==> src/rtl/btb_pkg.sv <==
// Shared definitions for the branch target predictor table: predictor encodings,
// flush FSM states and PC field helpers.
package btb_pkg;

   localparam logic [1:0] SNT = 2'b00;
   localparam logic [1:0] WNT = 2'b01;
   localparam logic [1:0] WT  = 2'b10;
   localparam logic [1:0] ST  = 2'b11;

   typedef enum logic {
      IDLE  = 1'b0,
      FLUSH = 1'b1
   } flush_state_t;

   function automatic logic [1:0] sat_inc2(input logic [1:0] s);
      case (s)
         SNT:     return WNT;
         WNT:     return WT;
         default: return ST;
      endcase
   endfunction

   function automatic logic [1:0] sat_dec2(input logic [1:0] s);
      case (s)
         ST:      return WT;
         WT:      return WNT;
         default: return SNT;
      endcase
   endfunction

   // Word-aligned PCs: the two low bits never contribute to index or tag.
   function automatic logic [31:0] pc_index(input logic [63:0] pc, input int idx_w);
      return 32'((pc >> 2) & ((64'd1 << idx_w) - 64'd1));
   endfunction

   function automatic logic [31:0] pc_tag(input logic [63:0] pc, input int idx_w, input int tag_w);
      return 32'((pc >> (idx_w + 2)) & ((64'd1 << tag_w) - 64'd1));
   endfunction

endpackage

==> src/rtl/btb_flush_seq.sv <==
// Flush sequencer: walks every table index once, one per cycle, after a flush request.
module btb_flush_seq
   import btb_pkg::*;
#(
   parameter int ENTRIES = 64
) (
   input  logic                       clk,
   input  logic                       reset,
   input  logic                       flush_req,
   output logic                       flush_busy,
   output logic                       clr_en,
   output logic [$clog2(ENTRIES)-1:0] clr_idx
);

   localparam int IDX_W = $clog2(ENTRIES);
   localparam logic [IDX_W-1:0] LAST_IDX = IDX_W'(ENTRIES - 1);

   flush_state_t     state_q;
   logic [IDX_W-1:0] idx_q;

   // A new request always restarts the walk from index 0, even mid-flush.
   always_ff @(posedge clk or posedge reset) begin
      if (reset) begin
         state_q <= IDLE;
         idx_q   <= '0;
      end else if (flush_req) begin
         state_q <= FLUSH;
         idx_q   <= '0;
      end else if (state_q == FLUSH) begin
         if (idx_q == LAST_IDX) begin
            state_q <= IDLE;
            idx_q   <= '0;
         end else begin
            idx_q <= idx_q + 1'b1;
         end
      end
   end

   assign flush_busy = (state_q == FLUSH);
   assign clr_en     = (state_q == FLUSH);
   assign clr_idx    = idx_q;

endmodule

==> src/rtl/branch_target_predictor_table.sv <==
// Tagged BTB with 2-bit saturating predictors and a sequenced table flush.
// Optional statistics counters are enabled by defining BTB_STATS_EN.
module branch_target_predictor_table
   import btb_pkg::*;
#(
   parameter int         PC_W     = 32,
   parameter int         ENTRIES  = 64,
   parameter int         TAG_W    = 8,
   parameter logic [1:0] CTR_INIT = WT
) (
   input  logic            clk,
   input  logic            reset,
   input  logic            lookup_en,
   input  logic [PC_W-1:0] lookup_pc,
   output logic            hit,
   output logic            predict_taken,
   output logic [PC_W-1:0] predict_pc,
   output logic [1:0]      pred_state,
   input  logic            update,
   input  logic [PC_W-1:0] update_pc,
   input  logic [PC_W-1:0] update_target,
   input  logic            update_taken,
   input  logic            flush_req,
   output logic            flush_busy,
   output logic [31:0]     stat_lookups,
   output logic [31:0]     stat_hits,
   output logic [31:0]     stat_allocs
);

   localparam int IDX_W = $clog2(ENTRIES);

   logic [ENTRIES-1:0] valid_q;
   logic [TAG_W-1:0]   tag_mem [ENTRIES];
   logic [1:0]         ctr_mem [ENTRIES];
   logic [PC_W-1:0]    tgt_mem [ENTRIES];

   logic [IDX_W-1:0] l_idx, u_idx, clr_idx;
   logic [TAG_W-1:0] l_tag, u_tag;
   logic             l_hit, u_hit, upd_ok, do_train, do_alloc, clr_en;

   btb_flush_seq #(.ENTRIES(ENTRIES)) u_flush_seq (
      .clk        (clk),
      .reset      (reset),
      .flush_req  (flush_req),
      .flush_busy (flush_busy),
      .clr_en     (clr_en),
      .clr_idx    (clr_idx)
   );

   assign l_idx = IDX_W'(pc_index(64'(lookup_pc), IDX_W));
   assign l_tag = TAG_W'(pc_tag(64'(lookup_pc), IDX_W, TAG_W));
   assign u_idx = IDX_W'(pc_index(64'(update_pc), IDX_W));
   assign u_tag = TAG_W'(pc_tag(64'(update_pc), IDX_W, TAG_W));

   assign l_hit         = lookup_en && !flush_busy && valid_q[l_idx] && (tag_mem[l_idx] == l_tag);
   assign hit           = l_hit;
   assign predict_taken = l_hit && ctr_mem[l_idx][1];
   assign predict_pc    = l_hit ? tgt_mem[l_idx] : '0;
   assign pred_state    = l_hit ? ctr_mem[l_idx] : SNT;

   // An update arriving with a flush request would be wiped anyway, so drop it.
   assign upd_ok   = update && !flush_busy && !flush_req;
   assign u_hit    = valid_q[u_idx] && (tag_mem[u_idx] == u_tag);
   assign do_train = upd_ok && u_hit;
   assign do_alloc = upd_ok && !u_hit && update_taken;

   // Payload arrays carry no reset; an entry is only meaningful once its valid bit is set.
   always_ff @(posedge clk) begin
      if (do_alloc) begin
         tag_mem[u_idx] <= u_tag;
         tgt_mem[u_idx] <= update_target;
         ctr_mem[u_idx] <= CTR_INIT;
      end else if (do_train) begin
         ctr_mem[u_idx] <= update_taken ? sat_inc2(ctr_mem[u_idx]) : sat_dec2(ctr_mem[u_idx]);
         if (update_taken) begin
            tgt_mem[u_idx] <= update_target;
         end
      end
   end

   // Clears and allocations never coincide because updates are ignored while flushing.
   always_ff @(posedge clk or posedge reset) begin
      if (reset) begin
         valid_q <= '0;
      end else begin
         if (clr_en) begin
            valid_q[clr_idx] <= 1'b0;
         end
         if (do_alloc) begin
            valid_q[u_idx] <= 1'b1;
         end
      end
   end

`ifdef BTB_STATS_EN
   logic [31:0] cnt_lookups, cnt_hits, cnt_allocs;

   // Counters saturate at all-ones rather than wrapping.
   always_ff @(posedge clk or posedge reset) begin
      if (reset) begin
         cnt_lookups <= '0;
         cnt_hits    <= '0;
         cnt_allocs  <= '0;
      end else if (flush_req) begin
         cnt_lookups <= '0;
         cnt_hits    <= '0;
         cnt_allocs  <= '0;
      end else begin
         if (lookup_en && !flush_busy && (cnt_lookups != '1)) begin
            cnt_lookups <= cnt_lookups + 32'd1;
         end
         if (l_hit && (cnt_hits != '1)) begin
            cnt_hits <= cnt_hits + 32'd1;
         end
         if (do_alloc && (cnt_allocs != '1)) begin
            cnt_allocs <= cnt_allocs + 32'd1;
         end
      end
   end

   assign stat_lookups = cnt_lookups;
   assign stat_hits    = cnt_hits;
   assign stat_allocs  = cnt_allocs;
`else
   assign stat_lookups = '0;
   assign stat_hits    = '0;
   assign stat_allocs  = '0;
`endif

endmodule

==> config.mk <==
export PLATFORM = ihp-sg13g2
export DESIGN_NAME = branch_target_predictor_table
export DESIGN_NICKNAME = d
export VERILOG_FILES = /design/src/rtl/btb_pkg.sv /design/src/rtl/btb_flush_seq.sv /design/src/rtl/branch_target_predictor_table.sv
export SDC_FILE = /design/constraint.sdc
export NUM_CORES = 2
export LEC_CHECK = 0
export BUFFER_PORTS_ARGS = -buffer_cell sg13g2_buf_2
export CAP_MARGIN = 20
export CELL_PAD_IN_SITES_DETAIL_PLACEMENT = 2
export CELL_PAD_IN_SITES_GLOBAL_PLACEMENT = 2
export CORE_ASPECT_RATIO = 1.1
export CORE_MARGIN = 22
export CORE_UTILIZATION = 37
export DETAILED_ROUTE_END_ITERATION = 10
export GPL_TIMING_DRIVEN = 0
export HOLD_SLACK_MARGIN = 0.1
export PLACE_DENSITY_LB_ADDON = 0.1
export RECOVER_POWER = 25
export SETUP_SLACK_MARGIN = 0.15
export SYNTH_ARGS = -nofsm -noshare
export SYNTH_HDL_FRONTEND = slang
export SYNTH_SLANG_ARGS = --single-unit
==> constraint.sdc <==
create_clock -name clk -period 5.8 [get_ports clk]
set_clock_uncertainty 0.05 [all_clocks]
set_input_delay 0.87 -clock clk [delete_from_list [all_inputs] [get_ports clk]]
set_output_delay 0.87 -clock clk [all_outputs]
set_load 0.1 [all_outputs]
## Word level (Yosys, flattened, before mapping)

Memory sizes are Yosys's and may differ from the RTL's.
Cells that the tools add are included.

| word-level totals | value |
|---|---|
| input bits | 102 |
| bits in writable memories | 2688 |
| memories kept | 3 |
| register bits | 71 |

Memory list:

| memory | words | width | rd ports | clocked after memory_dff | write ports | line | text |
|---|---|---|---|---|---|---|---|
| tgt_mem | 64 | 32 | 1 | 0 | 1 | branch_target_predictor_table.sv:35 | `logic [PC_W-1:0] tgt_mem [ENTRIES];` |
| tag_mem | 64 | 8 | 2 | 0 | 1 | branch_target_predictor_table.sv:33 | `logic [TAG_W-1:0] tag_mem [ENTRIES];` |
| ctr_mem | 64 | 2 | 2 | 0 | 1 | branch_target_predictor_table.sv:34 | `logic [1:0] ctr_mem [ENTRIES];` |

| cells by class | value |
|---|---|
| equal/unequal tests | 6 |
| bitwise operators | 5 |
| reductions and logical operators | 17 |
| add/subtract/negate cells | 1 |
| multiplexer cells | 36 |
| order comparisons | 5 |

Operator list:

| operator | number |
|---|---|
| 64-bit two-way mux | 2 |
| 64-bit bitwise AND | 1 |
| 32-bit two-way mux | 2 |
| 64-bit inverter | 1 |
| 64-bit bitwise OR | 1 |
| 6-bit by 7-bit less-than comparator with 1-bit output, second input constant | 3 |
| 6-bit two-way mux | 3 |
| 8-bit == test | 2 |
| 1-bit two-way mux | 16 |
| 2-bit two-way mux | 7 |
| 1-bit binary-select mux with 6-bit select | 2 |
| 1-bit demux with 6-bit select | 2 |
| 6-bit by 1-bit >= comparator with 1-bit output, second input constant | 2 |
| 1-bit logical AND | 12 |
| 2-bit one-hot mux with 2 select lines | 2 |
| 6-bit by 1-bit adder with 6-bit output, second input constant | 1 |
| 6-bit == test, second input constant | 1 |
| 2-bit == test, second input constant | 2 |
| 1-bit zero test | 3 |
| 2-bit by 1-bit == test with 1-bit output, second input constant | 1 |
| 2-bit zero test | 1 |
| 1-bit bitwise OR | 2 |
| 2-bit nonzero test | 1 |

## Depth between registers and ports, before layout

| depth | value |
|---|---|
| depth in word-level cells | 9 |
| depth in mapped cells | 19 |
| gate-level depth less buffers | 10 |

## By module

From an unflattened synthesis, not the netlist that was laid out.

| unflattened totals | value |
|---|---|
| cell total of the unflattened synthesis | 9177 |
| area, all modules | 247245.4 µm² |

Modules (own cells, without submodules):

| module | area an instance (µm²) | cells an instance | times used | sequential area each (µm²) |
|---|---|---|---|---|
| branch_target_predictor_table | 246672.1 | 9146 | 1 | 134817.2 |
| btb_flush_seq | 573.4 | 31 | 1 | 342.9 |

## Least setup slack after synthesis

Ideal clock, no wire load.

| timing | value |
|---|---|
| path type | input to output |
| from | input lookup_pc[4] |
| to | output pred_state[1] |
| cell stages on the path | 12 |
| path buffers | 5 |
| data required time | 4.880 ns |
| slack | 1.359 ns |
| data arrival time | 3.521 ns |
| path through | buf_2 -> buf_2 -> buf_4 -> mux4_1 -> mux4_1 -> mux4_1 -> xnor2_1 -> nand4_1 -> or4_1 -> buf_4 -> nor2_1 -> buf_1 |

| on the way | value |
|---|---|
| word-level cells in the longest chain between the ends | 5 |

Ends and longest elaborated chain:

| what | line | text |
|---|---|---|
| from (decl) | branch_target_predictor_table.sv:14 | `input logic [PC_W-1:0] lookup_pc,` |
| parallel branches: the longest is 4 deep, another holds memory read 64 x 8 bit | n/a |  |
| 2-bit two-way mux (*) | branch_target_predictor_table.sv:59 | `assign pred_state = l_hit ? ctr_mem[l_idx] : SNT;` |
| to (decl) | branch_target_predictor_table.sv:18 | `output logic [1:0] pred_state,` |

Mark *: on every way between the ends. The select of a mux whose other input is x is not followed.

## Final worst setup path

| timing | value |
|---|---|
| from | input update_pc[2] |
| to | memory tag_mem[46][3] |

| on the way | value |
|---|---|
| word-level cells in the longest chain between the ends | 8 |

Ends and longest elaborated chain:

| what | line | text |
|---|---|---|
| from (decl) | branch_target_predictor_table.sv:20 | `input logic [PC_W-1:0] update_pc,` |
| memory read 64 x 8 bit or 1-bit binary-select mux with 6-bit select (tied branches) | n/a |  |
| 8-bit == test or 1-bit two-way mux (tied branches) | branch_target_predictor_table.sv:63 | `assign u_hit = valid_q[u_idx] && (tag_mem[u_idx] == u_tag);` |
| 1-bit logical AND | branch_target_predictor_table.sv:63 |  |
| 1-bit zero test | branch_target_predictor_table.sv:65 | `assign do_alloc = upd_ok && !u_hit && update_taken;` |
| 1-bit logical AND (2 in a row) | branch_target_predictor_table.sv:65 |  |
| 1-bit two-way mux | branch_target_predictor_table.sv:69 | `if (do_alloc) begin` |
| 1-bit two-way mux (not written as such) | branch_target_predictor_table.sv:70 | `tag_mem[u_idx] <= u_tag;` |
| to (decl) | branch_target_predictor_table.sv:33 |  |

Parallel ways exist; a longest one is shown, timed or not. The select of a mux whose other input is x is not followed.

==> impl_metrics.py <==
metrics = {
    "setup_path": {
        "crit_path_start_kind": "input port",
        "critPathKind": "in2reg",
        "cp_max_fo": 8,
        "cp-end-kind": "flop",
        "cp.required_ns": 6.15,
        "cp.arrival_ns": 6.24,
    },
    "cts": {
        "clockBufferDepth": 4,
        "cts_tree": "built",
        "cts_buffers": 414,
        "insertion_delay_ns": 0.53,
        "cts-root-buf": "buf_16",
        "cts_sinks": 2759,
        "clkTransAtPathRegs_ns": 0.03,
        "h-tree-depth": 6,
        "ctsHoldBuffers": 0,
    },
    "sta": {
        "final_hold_viol_count": 0,
        "min_period_ns": 5.89,
        "relSlewSlack": 0.572,
        "fin_crit_sh": 1.01,
        "slew_viol_final": 0,
        "worst_pin_slew_ns": 1.07,
        "finalWorstSetupSlack_ns": -0.0856,
        "rsz0062_at_grt": "yes",
        "fmax_ghz": 0.170,
        "drv_fanout": 9,
        "setup_violations": 92,
    },
    "pwr": {
        "leakage_nw": 24800,
        "combPwrFrac": 0.061,
        "switching_share": 0.177,
        "pwr-share-clk": 0.383,
        "seqPwrFrac": 0.556,
        "ir_drop_mv": 7.02,
        "intPower_mw": 38.1,
        "power_density_nw_per_um2": 156,
        "p_sw_mw": 8.23,
        "total_power_mw": 46.4,
    },
    "floorplanning": {
        "dieArea_um2": 743000,
        "fp.dieH_um": 902,
        "core-area_um2": 666000,
        "die_w_um": 824,
        "taps": 0,
        "rows": 226,
        "ios": 235,
        "start_util": 0.372,
    },
    "outcome": {
        "outcome": "finished, violations left",
        "violations": "fanout limit, setup timing",
    },
    "global_route": {
        "grtUsagemetal4": 0.0529,
        "track_usage": 0.177,
        "grt_use_metal2": 0.417,
        "grt_start_max_net_pins": 17,
        "grt_pass1_wl_mm": 1320,
        "grt_pass1_vias": 99100,
        "grt-busiest-layer": "Metal2",
        "grt_overflow": 0,
        "gr-usage-metal3": 0.256,
        "antenna_found_initial": 84,
    },
    "synth": {
        "synth-seq-cells": 2759,
        "ys.warnings.count": 1,
        "ys_seq_area_frac": 0.546,
        "avgSynthCellArea_um2": 26.7,
        "syn_inst": 9259,
        "yosysUniqueCellTypes": 41,
        "synth_top_flop_cell": "dfrbpq_1",
        "syn_area_um2": 247000,
    },
    "detailed_routing": {
        "dr.pass1.iters": 5,
        "drt-total-wl_mm": 1060,
        "initialDrtViolationCount": 11200,
        "detail_route.vias_per_cell": 7.43,
        "ant_nets": 0,
        "via_count": 100000,
        "wl_per_cell_um": 78.6,
        "drc_errors": 0,
    },
    "cells_and_area": {
        "fin_util": 0.446,
        "area_growth_pct": 19.9,
        "final_cell_mix": "2759 x dfrbpq_1, 2749 x mux2_1, 2688 x tiehi",
        "layout_commonest_cell": "dfrbpq_1",
        "fillerInstances": 39200,
        "stdcell_area_um2": 297000,
        "drive_above_1_share": 0.0893,
        "fin_nets": 13500,
    },
    "place": {
        "port_buffers": 48,
        "place_congestion": 0.545,
        "hpwlAfterDp_mm": 856,
        "placed_area_um2": 275000,
    },
    "hold_path": {
        "holdCritPathClass": "reg2reg",
    },
    "flow_run": {
        "maxCapViolations": 0,
    },
}
synth_stat cells (6+ instances only):
library cell | n | area share
a21o_1 | 41 | 0.0021
a21oi_1 | 107 | 0.0039
a221oi_1 | 100 | 0.0059
a22oi_1 | 125 | 0.0055
and2_1 | 81 | 0.0030
and3_1 | 10 | 0.00051
buf_1 | 718 | 0.021
buf_16 | 12 | 0.0022
buf_2 | 256 | 0.0094
buf_4 | 165 | 0.0097
buf_8 | 97 | 0.0092
dfrbpq_1 | 2759 | 0.55
inv_1 | 37 | 0.00081
mux2_1 | 2751 | 0.20
mux4_1 | 915 | 0.14
nand2_1 | 242 | 0.0071
nand2b_1 | 65 | 0.0024
nand3_1 | 45 | 0.0016
nand3b_1 | 19 | 0.00098
nand4_1 | 20 | 0.00088
nor2_1 | 208 | 0.0061
nor2b_1 | 91 | 0.0033
nor3_1 | 27 | 0.00099
nor3_2 | 6 | 0.00040
o21ai_1 | 278 | 0.010
or2_1 | 42 | 0.0015
xnor2_1 | 9 | 0.00053
xor2_1 | 7 | 0.00041
per-stage QoR:
| stage | TNS, ns | hold WS (ns) | cells | setup WS, ns |
|---|---|---|---|---|
| 2_1_floorplan | 0 | 0.221 | 12000 | 1.36 |
| 3_3_place_gp | -0.242 | 0.240 | 12100 | -0.111 |
| 3_5_place_dp | -1263.09 | 0.242 | 13000 | -3.76 |
| 4_1_cts | 0 | 0.250 | 13500 | 0.151 |
| 5_1_grt | 0 | 0.265 | 13500 | 0.0585 |
| 6_report | -3.15 | 0.255 | 13500 | -0.0856 |
path summary, 6_finish.rpt:
kind	from	endpoint	slack (ns)	cells past startpoint
max	update_pc[2]	tag_mem[46][3]$_DFFE_PP_	-0.09	23
min	ctr_mem[16][1]$_DFFE_PP_	ctr_mem[16][1]$_DFFE_PP_	0.26	2
max reg2reg	u_flush_seq.clr_en$_DFF_PP0_	tgt_mem[37][14]$_DFFE_PP_	1.86	14
min reg2reg	ctr_mem[16][1]$_DFFE_PP_	ctr_mem[16][1]$_DFFE_PP_	0.26	2
max in group asynchronous	reset	valid_q[12]$_DFF_PP0_	4.01	6
min in group asynchronous	reset	valid_q[5]$_DFF_PP0_	1.08	4
critical path, cell delays in order:
cell and delay (ns):
buf_8 0.07, buf_16 0.07, buf_1 0.26, buf_8 0.19, buf_1 0.56, buf_8 0.26, buf_2 0.38, buf_8 0.20
buf_2 0.30, o21ai_1 0.15, o21ai_1 0.42, nand4_1 0.26, or3_1 0.18, a22oi_1 0.18, and4_1 0.26, buf_8 0.12
buf_2 0.30, buf_8 0.16, buf_1 0.14, or2_1 0.14, buf_8 0.10, buf_2 0.32, mux2_1 0.24
cell type report:
| class | instances | area [um2] | area share |
|---|---|---|---|
| clock inverters | 1 | 5.44 | 0.0000183 |
| tie cells | 2784 | 20200 | 0.0681 |
| plain buffers | 1248 | 12700 | 0.0429 |
| multi-input cells | 5211 | 99400 | 0.335 |
| flip-flops and latches | 2759 | 135000 | 0.455 |
| clock buffers | 453 | 20500 | 0.0692 |
| repair buffers | 964 | 8410 | 0.0283 |
| inverters | 39 | 220 | 0.000740 |
| diodes | 26 | 142 | 0.000477 |
cell families (layout without fill, tap and decap cells):
logic type / count (synthesis) / after routing / synth area share
flops: 2759 / 2759 / 0.546
xor+xnor: 16 / 16 / 0.000939
buf+inv: 1287 / 2705 / 0.0525
simple gates: 877 / 877 / 0.0301
other cells: 2 / 2810 / 0.0000587
compound gates: 652 / 652 / 0.0276
mux: 3666 / 3666 / 0.343
repair_timing:
item	CTS	global route
pin swaps	2	5
setup buffers	0	0
endpoints found under the hold margin	0	0
setup endpoints to repair	821	335
gates resized for setup	259	60
per-layer routing:
layer / up-vias / wire [um]
Metal1: 43000 / -
Metal2: 51500 / 514000
Metal3: 5420 / 424000
Metal4: 208 / 118000
Metal5: - / 4060
power by group through the flow:
stage / sequential, mW / clock [mW] / combinational, mW
after floorplan: 26.0 / 0 / 1.53
after detailed placement: 26.0 / 0 / 2.75
final: 25.8 / 17.7 / 2.82
after global routing: 25.8 / 18.3 / 2.92
after global placement: 26.0 / 0 / 2.44
after CTS: 25.8 / 17.5 / 2.74
registers in the layout, indices dropped and copies added, names as in the netlist:
signal               count
tgt_mem               2048
ctr_mem                128
valid_q                 64
u_flush_seq.clr_idx      6
tag_mem                512
u_flush_seq.clr_en       1
(Power assumes the default switching activity.)
